<file path="config.mk">
export PLATFORM = ihp-sg13g2
export DESIGN_NAME = mux_debounce_4_to_1
export DESIGN_NICKNAME = d
export VERILOG_FILES = /design/src/rtl/mux_debounce_pkg.sv /design/src/rtl/mux_debounce_4_to_1_sync_2ff.sv /design/src/rtl/mux_debounce_4_to_1.sv
export SDC_FILE = /design/constraint.sdc
export NUM_CORES = 1
export LEC_CHECK = 0
export ABC_AREA = 0
export BUFFER_PORTS_ARGS = -buffer_cell sg13g2_buf_2
export CAP_MARGIN = 20
export CORE_MARGIN = 35
export CORE_UTILIZATION = 45
export CTS_BUF_LIST = sg13g2_buf_8
export DETAILED_ROUTE_END_ITERATION = 7
export PLACE_DENSITY_LB_ADDON = 0.05
export SLEW_MARGIN = 20
export SYNTH_ARGS = -nofsm -noshare
export SYNTH_HDL_FRONTEND = slang
export SYNTH_HIERARCHICAL = 1
export SYNTH_SLANG_ARGS = --single-unit
</file>
<file path="constraint.sdc">
create_clock -name i_clk -period 3.7 [get_ports i_clk]
set_input_delay 0.37 -clock i_clk [delete_from_list [all_inputs] [get_ports i_clk]]
set_output_delay 0.37 -clock i_clk [all_outputs]
set_load 0.005 [all_outputs]
</file>
<file path="src/rtl/mux_debounce_pkg.sv">
// -----------------------------------------------------------------------------
// mux_debounce_pkg
// Shared definitions for the 4-to-1 debounced input mux:
//   - state_t     : debounce FSM state (STABLE, SETTLING)
//   - SEL_DATA0..3: encoding of {i_sel1, i_sel0} onto the four data lines
// -----------------------------------------------------------------------------
package mux_debounce_pkg;

    typedef enum logic {
        STABLE   = 1'b0,
        SETTLING = 1'b1
    } state_t;

    localparam logic [1:0] SEL_DATA0 = 2'b00;
    localparam logic [1:0] SEL_DATA1 = 2'b01;
    localparam logic [1:0] SEL_DATA2 = 2'b10;
    localparam logic [1:0] SEL_DATA3 = 2'b11;

endpackage

</file>
<file path="src/rtl/mux_debounce_4_to_1_sync_2ff.sv">
// -----------------------------------------------------------------------------
// sync_2ff
// Single-bit two-flop synchroniser for an asynchronous input.
// Ports:
//   i_clk   - destination clock
//   i_rst_n - asynchronous active-low reset, clears both flops to 0
//   i_async - asynchronous input bit
//   o_sync  - synchronised output (2 clocks of latency)
// -----------------------------------------------------------------------------
module sync_2ff (
    input  logic i_clk,
    input  logic i_rst_n,
    input  logic i_async,
    output logic o_sync
);

    logic meta_q;
    logic sync_q;

    // Two-stage capture; the first flop may go metastable, the second resolves it.
    always_ff @(posedge i_clk or negedge i_rst_n) begin
        if (!i_rst_n) begin
            meta_q <= 1'b0;
            sync_q <= 1'b0;
        end else begin
            meta_q <= i_async;
            sync_q <= meta_q;
        end
    end

    assign o_sync = sync_q;

endmodule

</file>
<file path="src/rtl/mux_debounce_4_to_1.sv">
// -----------------------------------------------------------------------------
// mux_debounce_4_to_1
// Selects one of four asynchronous board inputs with a 2-bit select and
// presents it as a debounced level, with optional one-cycle edge pulses.
//
// Parameters:
//   DEBOUNCE_LIMIT - stable clocks required before o_data follows (>= 2)
// Ports:
//   i_clk             - system clock
//   i_rst_n           - asynchronous active-low reset
//   i_data0..i_data3  - asynchronous data lines
//   i_sel0, i_sel1    - asynchronous select, {i_sel1,i_sel0} picks the line
//   o_data            - debounced level of the selected line (registered)
//   o_rise / o_fall   - one-cycle pulse when o_data goes 0->1 / 1->0
// Build option:
//   MUX_EDGE_DETECT_EN - when defined, o_rise/o_fall are generated; when
//                        undefined they are tied to 0. o_data is unaffected.
// -----------------------------------------------------------------------------
module mux_debounce_4_to_1
    import mux_debounce_pkg::*;
#(
    parameter int DEBOUNCE_LIMIT = 250000
) (
    input  logic i_clk,
    input  logic i_rst_n,
    input  logic i_data0,
    input  logic i_data1,
    input  logic i_data2,
    input  logic i_data3,
    input  logic i_sel0,
    input  logic i_sel1,
    output logic o_data,
    output logic o_rise,
    output logic o_fall
);

    localparam int                 CNT_W   = $clog2(DEBOUNCE_LIMIT);
    localparam logic [CNT_W-1:0]   CNT_MAX = CNT_W'(DEBOUNCE_LIMIT - 1);
    localparam logic [CNT_W-1:0]   CNT_ONE = CNT_W'(1);
    localparam logic [CNT_W-1:0]   CNT_ZERO = {CNT_W{1'b0}};

    // Bits [3:0] are the data lines, [5:4] the select.
    logic [5:0] async_in_s;
    logic [5:0] sync_s;
    logic [3:0] data_s;
    logic [1:0] sel_s;
    logic       sample_s;
    logic       mismatch_s;
    logic       sel_chg_s;

    state_t           state_q,    state_d;
    logic [CNT_W-1:0] cnt_q,      cnt_d;
    logic             data_q,     data_d;
    logic [1:0]       sel_prev_q;

    assign async_in_s = {i_sel1, i_sel0, i_data3, i_data2, i_data1, i_data0};

    for (genvar g = 0; g < 6; g++) begin : g_sync
        sync_2ff u_sync (
            .i_clk   (i_clk),
            .i_rst_n (i_rst_n),
            .i_async (async_in_s[g]),
            .o_sync  (sync_s[g])
        );
    end

    assign data_s     = sync_s[3:0];
    assign sel_s      = sync_s[5:4];
    assign mismatch_s = (sample_s != data_q);
    assign sel_chg_s  = (sel_s != sel_prev_q);

    // Route the synchronised line chosen by the synchronised select.
    always_comb begin
        sample_s = data_s[0];
        case (sel_s)
            SEL_DATA0: sample_s = data_s[0];
            SEL_DATA1: sample_s = data_s[1];
            SEL_DATA2: sample_s = data_s[2];
            SEL_DATA3: sample_s = data_s[3];
            default:   sample_s = data_s[0];
        endcase
    end

    // Debounce next-state: a select change restarts qualification from scratch,
    // otherwise the sample must disagree with o_data for LIMIT+1 straight clocks.
    always_comb begin
        state_d = state_q;
        cnt_d   = cnt_q;
        data_d  = data_q;
        if (sel_chg_s) begin
            cnt_d = CNT_ZERO;
            if (mismatch_s) begin
                state_d = SETTLING;
            end else begin
                state_d = STABLE;
            end
        end else begin
            case (state_q)
                STABLE: begin
                    if (mismatch_s) begin
                        state_d = SETTLING;
                        cnt_d   = CNT_ZERO;
                    end else begin
                        state_d = STABLE;
                    end
                end
                SETTLING: begin
                    if (!mismatch_s) begin
                        // Glitch rejected.
                        state_d = STABLE;
                        cnt_d   = CNT_ZERO;
                    end else if (cnt_q == CNT_MAX) begin
                        data_d  = sample_s;
                        state_d = STABLE;
                        cnt_d   = CNT_ZERO;
                    end else begin
                        cnt_d = cnt_q + CNT_ONE;
                    end
                end
                default: begin
                    state_d = STABLE;
                    cnt_d   = CNT_ZERO;
                end
            endcase
        end
    end

    // FSM, counter, output level and previous-select registers.
    always_ff @(posedge i_clk or negedge i_rst_n) begin
        if (!i_rst_n) begin
            state_q    <= STABLE;
            cnt_q      <= CNT_ZERO;
            data_q     <= 1'b0;
            sel_prev_q <= 2'b00;
        end else begin
            state_q    <= state_d;
            cnt_q      <= cnt_d;
            data_q     <= data_d;
            sel_prev_q <= sel_s;
        end
    end

    assign o_data = data_q;

`ifdef MUX_EDGE_DETECT_EN
    logic rise_q;
    logic fall_q;

    // Pulses are registered alongside data_q so they line up with the level change.
    always_ff @(posedge i_clk or negedge i_rst_n) begin
        if (!i_rst_n) begin
            rise_q <= 1'b0;
            fall_q <= 1'b0;
        end else begin
            rise_q <= (data_d != data_q) &  data_d;
            fall_q <= (data_d != data_q) & ~data_d;
        end
    end

    assign o_rise = rise_q;
    assign o_fall = fall_q;
`else
    assign o_rise = 1'b0;
    assign o_fall = 1'b0;
`endif

endmodule

</file>
* After elaboration in Yosys (flattened, before gate mapping)
Cells that the tools add are included.
W data, S select, Z words.
** Word-level totals
- Output and inout bits :: 3
- Bits in registers :: 34
** Cells by class
- Bitwise gates (word level) :: 2
- $add $sub $neg :: 1
- Mux-type cells :: 11
- Reductions and logical operators :: 2
- Equal/unequal tests :: 7
** Operator list (number)
- $mux W18 :: 4
- $pmux W18 S2 :: 1
- $add A18 B1 Y18 const B :: 1
- $eq A18 B18 Y1 const B :: 1
- $eq A2 B2 Y1 const B :: 2
- $mux W1 :: 4
- $pmux W1 S4 :: 1
- $reduce_and A4 Y1 :: 1
- $ne A3 B3 Y1 const B :: 1
- $eq A2 B1 Y1 const B :: 1
- $logic_not A2 Y1 :: 1
- $ne A2 B2 Y1 :: 1
- $not A1 Y1 :: 2
- $pmux W1 S2 :: 1
- $ne A1 B1 Y1 :: 1

* Logic depth before layout (Yosys ltp)
Gate-level depths: netlist of the first run.
- Word-level depth :: 6
- Gate-level depth with buffers :: 7

* Hierarchy
Netlist of the first run, hierarchy kept.
** Modules (own cells, without submodules)
- mux_debounce_4_to_1 :: area an instance 2340.5 sq um, instances 1, cells each 148
- sync_2ff :: area an instance 98.0 sq um, instances 6, cells each 2

* Worst setup path after synthesis of the first run
No wires, ideal clock.
- Path kind :: reg2reg
- From :: reg g_sync[4].u_sync.sync_q
- To :: reg cnt_q[2]
- Arrival time :: 1182 ps
- Cell stages (with the launch flop) :: 8
- Setup slack :: 2391 ps
- Data required time :: 3573 ps
- Period minus slack after synthesis :: 1309 ps
- Cell sequence :: dfrbpq_1 > mux4_1 > xnor2_1 > and4_1 > buf_8 > buf_16 > o21ai_1 > o21ai_1
** On the way
- Longest elaborated chain between the ends :: 6
** Ends and longest elaborated chain
- start: declaration :: RTL line mux_debounce_4_to_1_sync_2ff.sv:18 : logic sync_q;
- start signal: assignment :: RTL line mux_debounce_4_to_1_sync_2ff.sv:27 : sync_q <= meta_q;
- $eq A2 B2 Y1 (tied with other cells) :: RTL line mux_debounce_4_to_1.sv:75 : case (sel_s)
- $pmux W1 S4 :: RTL line mux_debounce_4_to_1.sv:75
- $ne A1 B1 Y1 :: RTL line mux_debounce_4_to_1.sv:69 : assign mismatch_s = (sample_s != data_q);
- $mux W18 :: RTL line mux_debounce_4_to_1.sv:108 : if (!mismatch_s) begin
- $pmux W18 S2 :: RTL line mux_debounce_4_to_1.sv:98 : case (state_q)
- $mux W18 :: RTL line mux_debounce_4_to_1.sv:90 : if (sel_chg_s) begin
- end signal: assignment :: RTL line mux_debounce_4_to_1.sv:137 : cnt_q <= cnt_d;
- end: declaration :: RTL line mux_debounce_4_to_1.sv:52 : logic [CNT_W-1:0] cnt_q, cnt_d;
Several ways; a longest one is shown, not always the timed one.
A chain may end at the register's enable or synchronous reset.

* Final worst setup path of the first run
- From :: reg g_sync[4].u_sync.sync_q
- To :: reg cnt_q[16]
The elaborated chain is that of the path after synthesis.

==> results of run 1 <==
[flip-flops by register name (all words and copies together), names as in the netlist]
register,cells
cnt_q,18
sel_prev_q,2
g_sync.u_sync/o_sync,6
o_data,1
state_q,1
g_sync.u_sync/meta_q,6
[stage by stage]
step / setup slack, ns / power (W) / hold slack, ns / cell area, sq um
6_report: 2.147 / 0.0008146 / 0.1907 / 3239
3_5_place_dp: 2.159 / 0.0005331 / 0.1842 / 2994
2_1_floorplan: 2.391 / 0.0005245 / 0.1836 / 2936
3_3_place_gp: 2.231 / 0.0005328 / 0.1842 / 2994
4_1_cts: 2.150 / 0.0008189 / 0.1907 / 3239
5_1_grt: 2.027 / 0.0008351 / 0.1945 / 3239
[kinds of logic after synthesis]
kind of cell	Yosys count
buffers and inverters	17
AOI/OAI and AO/OA	23
muxes	2
other	1
and+or+nand+nor	79
DFF	34
xor gates and xnor gates	4
[Yosys cell counts (all sizes together)]
cell	instances
or2	1
dfrbpq	34
nor4	5
buf	8
or3	2
o21ai	15
nand3	11
nor2	7
and4	2
nand4	14
a21oi	3
xnor2	4
nor3	8
nand2	20
nand2b	2
mux2	1
mux4	1
inv	9
a22oi	2
nand3b	3
a21o	3
and2	4
tielo	1
[critical path, delay by kind of cell (launching register included)]
| family | cells | cell delay (ns) |
|---|---|---|
| flops | 1 | 0.22 |
| buf+inv | 3 | 0.45 |
| simple gates | 2 | 0.26 |
| mux | 1 | 0.26 |
| compound gates | 1 | 0.11 |
| xor+xnor | 1 | 0.13 |
[per-layer routing]
metal / vias up / part of all wire (%) / track usage (%)
Metal5: - / 0 / 0
Metal4: 0 / 1.6 / 0
Metal3: 23 / 47 / 4.858
Metal2: 549 / 51 / 7.317
Metal1: 651 / - / -
[cell type report]
cell class              instances  area (sq um)
clock buffers                   9         212.3
clock inverters                 6         32.66
fillers                       350          2821
inverters                       9         48.99
multi-input cells             108          1090
flip-flops and latches         34          1666
tie cells                       2         14.52
repair buffers                 22         174.2
[worst paths after layout]
| kind | from | endpoint | slack (ns) | cells after the start |
|---|---|---|---|---|
| max | g_sync[4].u_sync/o_sync | cnt_q[16] | 2.15 | 8 |
| min | g_sync[1].u_sync/meta_q | g_sync[1].u_sync/o_sync | 0.19 | 0 |
| max reg2reg | g_sync[4].u_sync/o_sync | cnt_q[16] | 2.15 | 8 |
| min reg2reg | g_sync[1].u_sync/meta_q | g_sync[1].u_sync/o_sync | 0.19 | 0 |
| max in group asynchronous | i_rst_n | cnt_q[2] | 2.82 | 3 |
| min in group asynchronous | i_rst_n | g_sync[2].u_sync/o_sync | 0.41 | 1 |
[power by group through the flow]
stage,combinational (W),sequential [W],clock [W]
5_1_grt,0.0000280,0.000505,0.000302
3_3_place_gp,0.0000247,0.000508,0
4_1_cts,0.0000251,0.000504,0.000289
3_5_place_dp,0.0000249,0.000508,0
2_1_floorplan,0.0000167,0.000508,0
6_report,0.0000252,0.000504,0.000285
==> results.json, run 1 <==
{
  "synth_area_leaders": "dfrbpq_1 57%, nand4_1 5.2%, nand2_1 5.0%",
  "grt_pass1_vias": 1191,
  "dp_hpwl_um": 3340,
  "crit_chain": "mux4_1, xnor2_1, nor2_2, buf_1, buf_1, buf_1, nand4_1, a22oi_1",
  "die_x_um": 150.7,
  "firstDrtPassIters": 4,
  "dieArea_sq_um": 22700,
  "crit_top_cell": "buf_1",
  "die_h_um": 150.7,
  "netlist.area_leader.share_pct": 56.88,
  "yosysTopAreaCell": "dfrbpq_1",
  "drt-metal2-wl_um": 2326,
  "cp.arrival_ns": 1.60,
  "synth_cell_type_count": 28,
  "postCtsResizedCells": 0,
  "path_class": "flip-flop to flip-flop",
  "grt_pass1_wl_um": 7315,
  "design.core.area_sq_um": 6060,
  "synth_xor_area_share_pct": 1.983,
  "drt-initial-drc-count": 42,
  "wl_um": 4561,
  "hold_path.class": "flip-flop to flip-flop",
  "final_cells": 190,
  "fmax_mhz": 643.8,
  "synth.area.mux_share_pct": 1.983,
  "grt_max_degree": 9,
  "drv_fanout": 0,
  "detail_route.vias_per_cell": 6.437,
  "drive_gt1_share_pct": 11.58,
  "crit_slowest_cell": "mux4_1",
  "synth_warnings": 9,
  "wl_metal4_um": 74,
  "clk_pin_slew_ns": 0.03,
  "dpl.cell_count": 175,
  "synth_compound_gate_area_share_pct": 7.618,
  "ctsHoldBuffers": 0,
  "pwr-share-clk_pct": 35.0,
  "seq_area_frac_synth_pct": 56.88,
  "ant_nets": 0,
  "io_pins": 11,
  "antenna_found_initial": 0,
  "cp-start-kind": "flip-flop",
  "p_int_w": 0.0006937,
  "cts_max_path_buffers": 2,
  "cp.required_ns": 3.74,
  "synth_comb_area_leader": "simple AND/OR/NAND/NOR gates",
  "combPwrFrac_pct": 3.1,
  "cts_made_buffers": 9,
  "port_buffers": 8,
  "p_per_area_nw_per_um2": 251.5,
  "swShare_pct": 14.83,
  "well_tap_count": 0,
  "cellLeakagePower_nw": 187.5,
  "cts_tree": "done",
  "clock_latency_ns": 0.17,
  "slew-limit-headroom_pct": 79.52,
  "cts_max_level": 3,
  "fin_skew_ns": 0.001995,
  "grt_usage_pct": 2.980,
  "max-cap-violations": 0,
  "drc": 0,
  "layout_common_cells": "34 x dfrbpq_1, 20 x nand2_1, 15 x inv_1, 15 x o21ai_1",
  "fin_crit_sh_pct": 41.98,
  "vias": 1223,
  "final_common_cell": "dfrbpq_1",
  "hold_viol_final": 0,
  "rows": 20,
  "syn_area_sq_um": 2928,
  "start_util_pct": 48.32,
  "wl_per_cell_um": 24.01,
  "syn-mean-instance-area_sq_um": 18.30,
  "finalCriticalPeriod_ns": 1.553,
  "outcome": "finished clean",
  "grt.overflow.total": 0,
  "final_util_pct": 53.44,
  "setup_violations": 0,
  "synthSimpleGateAreaFrac_pct": 25.65,
  "postCtsSetupRepairBufs": 0,
  "insertedDiodeCount": 0,
  "worst_pin_slew_ns": 0.5136,
  "cts.sinks": 34,
  "p_switching_w": 0.0001208,
  "ys_seq_elements": 34,
  "layout-area-overhead-vs-synth_pct": 10.59,
  "cts_root_buffer": "buf_8",
  "final_nets": 194,
  "maxSlewViolCount": 0,
  "worst-path-max-fanout": 6,
  "crit_path_end_kind": "flip-flop",
  "tns_ns": 0,
  "route.metal3.wl_um": 2160,
  "peakVddDrop_mv": 2.179,
  "max_stage_delay_ns": 0.26,
  "gp_congestion": 0.4888,
  "synth_cells": 160,
  "rsz0062_at_grt": "no",
  "pwr-share-seq_pct": 61.9
}
Note: power is estimated with default switching activity, not from simulation.
==> inputs of run 2 (changes only) <==
==> constraint.sdc (replaced) <==
create_clock -name i_clk -period 1.5 [get_ports i_clk]
set_input_delay 0.15 -clock i_clk [delete_from_list [all_inputs] [get_ports i_clk]]
set_output_delay 0.15 -clock i_clk [all_outputs]
set_load 0.005 [all_outputs]
==> run 2 against run 1 <==
Against the previous run:
- wire length increased by 5.3%
- hold slack got worse by 0.12 ns
- critical endpoint is now cnt_q[4]
- combinational power increased to 2.6 times the previous value
- largest cell class unchanged
- first-iteration DRC count up 130%
- core utilization rose by 0.93 points
- sequential power rose by 150%
- critical path type unchanged
- count of clock-buffer cells in the layout unchanged
- largest power group unchanged
- critical path depth decreased by 2
- final area rose by 1.7%
- highest routed layer unchanged
==> results.json, run 2 (synthesized netlist as in run 1, its figures left out) <==
{
  "worst_pin_slew_ns": 0.3635,
  "hold_viol_final": 0,
  "largest_reg_flops": 18,
  "wl_per_cell_um": 24.39,
  "start_util_pct": 48.32,
  "dp_slack_ns": 0.09727,
  "drt-initial-drc-count": 96,
  "die_h_um": 150.7,
  "cts_max_level": 3,
  "top_register": "cnt_q",
  "cp.arrival_ns": 1.41,
  "holdPathStages": 1,
  "clk_pin_slew_ns": 0.03,
  "cts_root_buffer": "buf_8",
  "layout-area-overhead-vs-synth_pct": 12.52,
  "slew-limit-headroom_pct": 85.50,
  "io_pins": 11,
  "worst-path-max-fanout": 7,
  "grt_pass1_wl_um": 7776,
  "tns_ns": 0,
  "peakVddDrop_mv": 4.786,
  "drive_gt1_share_pct": 12.69,
  "cts_tree": "done",
  "ctsHoldBuffers": 0,
  "r2r_end": "cnt_q[4]",
  "grt_max_degree": 9,
  "cts.sinks": 34,
  "reg2reg_slack_ns": 0.13,
  "top_usage_layer": "Metal2",
  "outcome": "finished clean",
  "cp.required_ns": 1.53,
  "detail_route.vias_per_cell": 6.365,
  "cp-start-kind": "flip-flop",
  "rr_worst_depth": 6,
  "insertedDiodeCount": 0,
  "finalWorstSetupSlack_ns": 0.1254,
  "multi_input_area_sq_um": 1092,
  "rsz0062_at_grt": "no",
  "drc": 0,
  "setup_violations": 0,
  "gp_congestion": 0.4935,
  "well_tap_count": 0,
  "layout_common_cells": "34 x dfrbpq_1, 20 x nand2_1, 19 x buf_1",
  "ant_nets": 0,
  "grtUsagemetal3_pct": 5.379,
  "crit_path_end_kind": "flip-flop",
  "design.core.area_sq_um": 6060,
  "fin_crit_sh_pct": 91.64,
  "final_nets": 201,
  "path_class": "flip-flop to flip-flop",
  "seqCellArea_sq_um": 1666,
  "drv_fanout": 0,
  "p_per_area_nw_per_um2": 611.1,
  "final_cell_area_sq_um": 3295,
  "hold_path.class": "input pin to flip-flop",
  "finalCriticalPeriod_ns": 1.375,
  "vias": 1254,
  "port_buffers": 8,
  "reg2reg_from": "g_sync[4].u_sync/o_sync",
  "grtUsagemetal4_pct": 0,
  "fin_skew_ns": 0.002590,
  "use_metal2_pct": 7.437,
  "grt_pass1_vias": 1255,
  "firstDrtPassIters": 4,
  "max-cap-violations": 0,
  "wl_um": 4804,
  "cellLeakagePower_nw": 188.9,
  "hold_end": "g_sync[5].u_sync/meta_q",
  "die_x_um": 150.7,
  "fmax_mhz": 727.5,
  "cts_made_buffers": 9,
  "placed_area_sq_um": 3041,
  "maxSlewViolCount": 0,
  "grt_usage_pct": 3.152,
  "grt.overflow.total": 0,
  "cts_max_path_buffers": 2,
  "clock_latency_ns": 0.17,
  "n_fill_cell": 338,
  "antenna_found_initial": 0,
  "final_common_cell": "dfrbpq_1",
  "holdCritStartpoint": "i_sel1",
  "rows": 20,
  "dp_hpwl_um": 3697,
  "dieArea_sq_um": 22700
}
-- run 2: final cells by class --
type | count | area share [%]
inverter | 9 | 1.487
sequential | 34 | 50.55
clock buffer | 9 | 6.443
timing repair buffer | 29 | 6.938
clock inverter | 6 | 0.9912
tie | 2 | 0.4405
multi-input combinational | 108 | 33.15
-- run 2: worst max-delay path by stage --
stage	from	endpoint
after global routing	g_sync[4].u_sync/o_sync	cnt_q[4]
final	g_sync[4].u_sync/o_sync	cnt_q[4]
after CTS	g_sync[4].u_sync/o_sync	cnt_q[4]
after floorplan	g_sync[4].u_sync/o_sync	cnt_q[2]
after detailed placement	g_sync[4].u_sync/o_sync	cnt_q[4]
after global placement	g_sync[4].u_sync/o_sync	cnt_q[11]
-- run 2: critical path, cell delays in order (launching register included) --
cell	delay, ns
dfrbpq_1	0.21
mux4_1	0.26
xnor2_1	0.16
and4_2	0.26
buf_1	0.17
a21oi_1	0.07
o21ai_1	0.10
-- run 2: timing repair --
action                                  in CTS  in global routing
endpoints found under the setup margin       0                  2
resized for setup                            0                  1
setup buffers                                0                  1
-- run 2: stage by stage --
| stage | utilization (%) | power [W] | hold slack [ns] | std cells |
|---|---|---|---|---|
| after floorplan | - | 0.001294 | 0.1822 | 161 |
| after global placement | 50.18 | 0.001316 | 0.1840 | 181 |
| after detailed placement | 50.18 | 0.001318 | 0.1842 | 181 |
| after CTS | 54.22 | 0.002030 | 0.05644 | 196 |
| after global routing | 54.37 | 0.002073 | 0.05305 | 197 |
| final | 54.37 | 0.002014 | 0.06942 | 197 |
-- run 2: report_power, final --
part           internal [W]  switching, W   total, W
combinational     0.0000243     0.0000416  0.0000660
sequential          0.00124    0.00000641    0.00124
clock              0.000451      0.000252   0.000704
total               0.00171      0.000300    0.00201
-- run 2: routing by layer --
layer,vias to the layer above,routed length (um)
Metal5,-,0
Metal2,556,2442
Metal3,34,2211
Metal4,0,150
Metal1,664,-
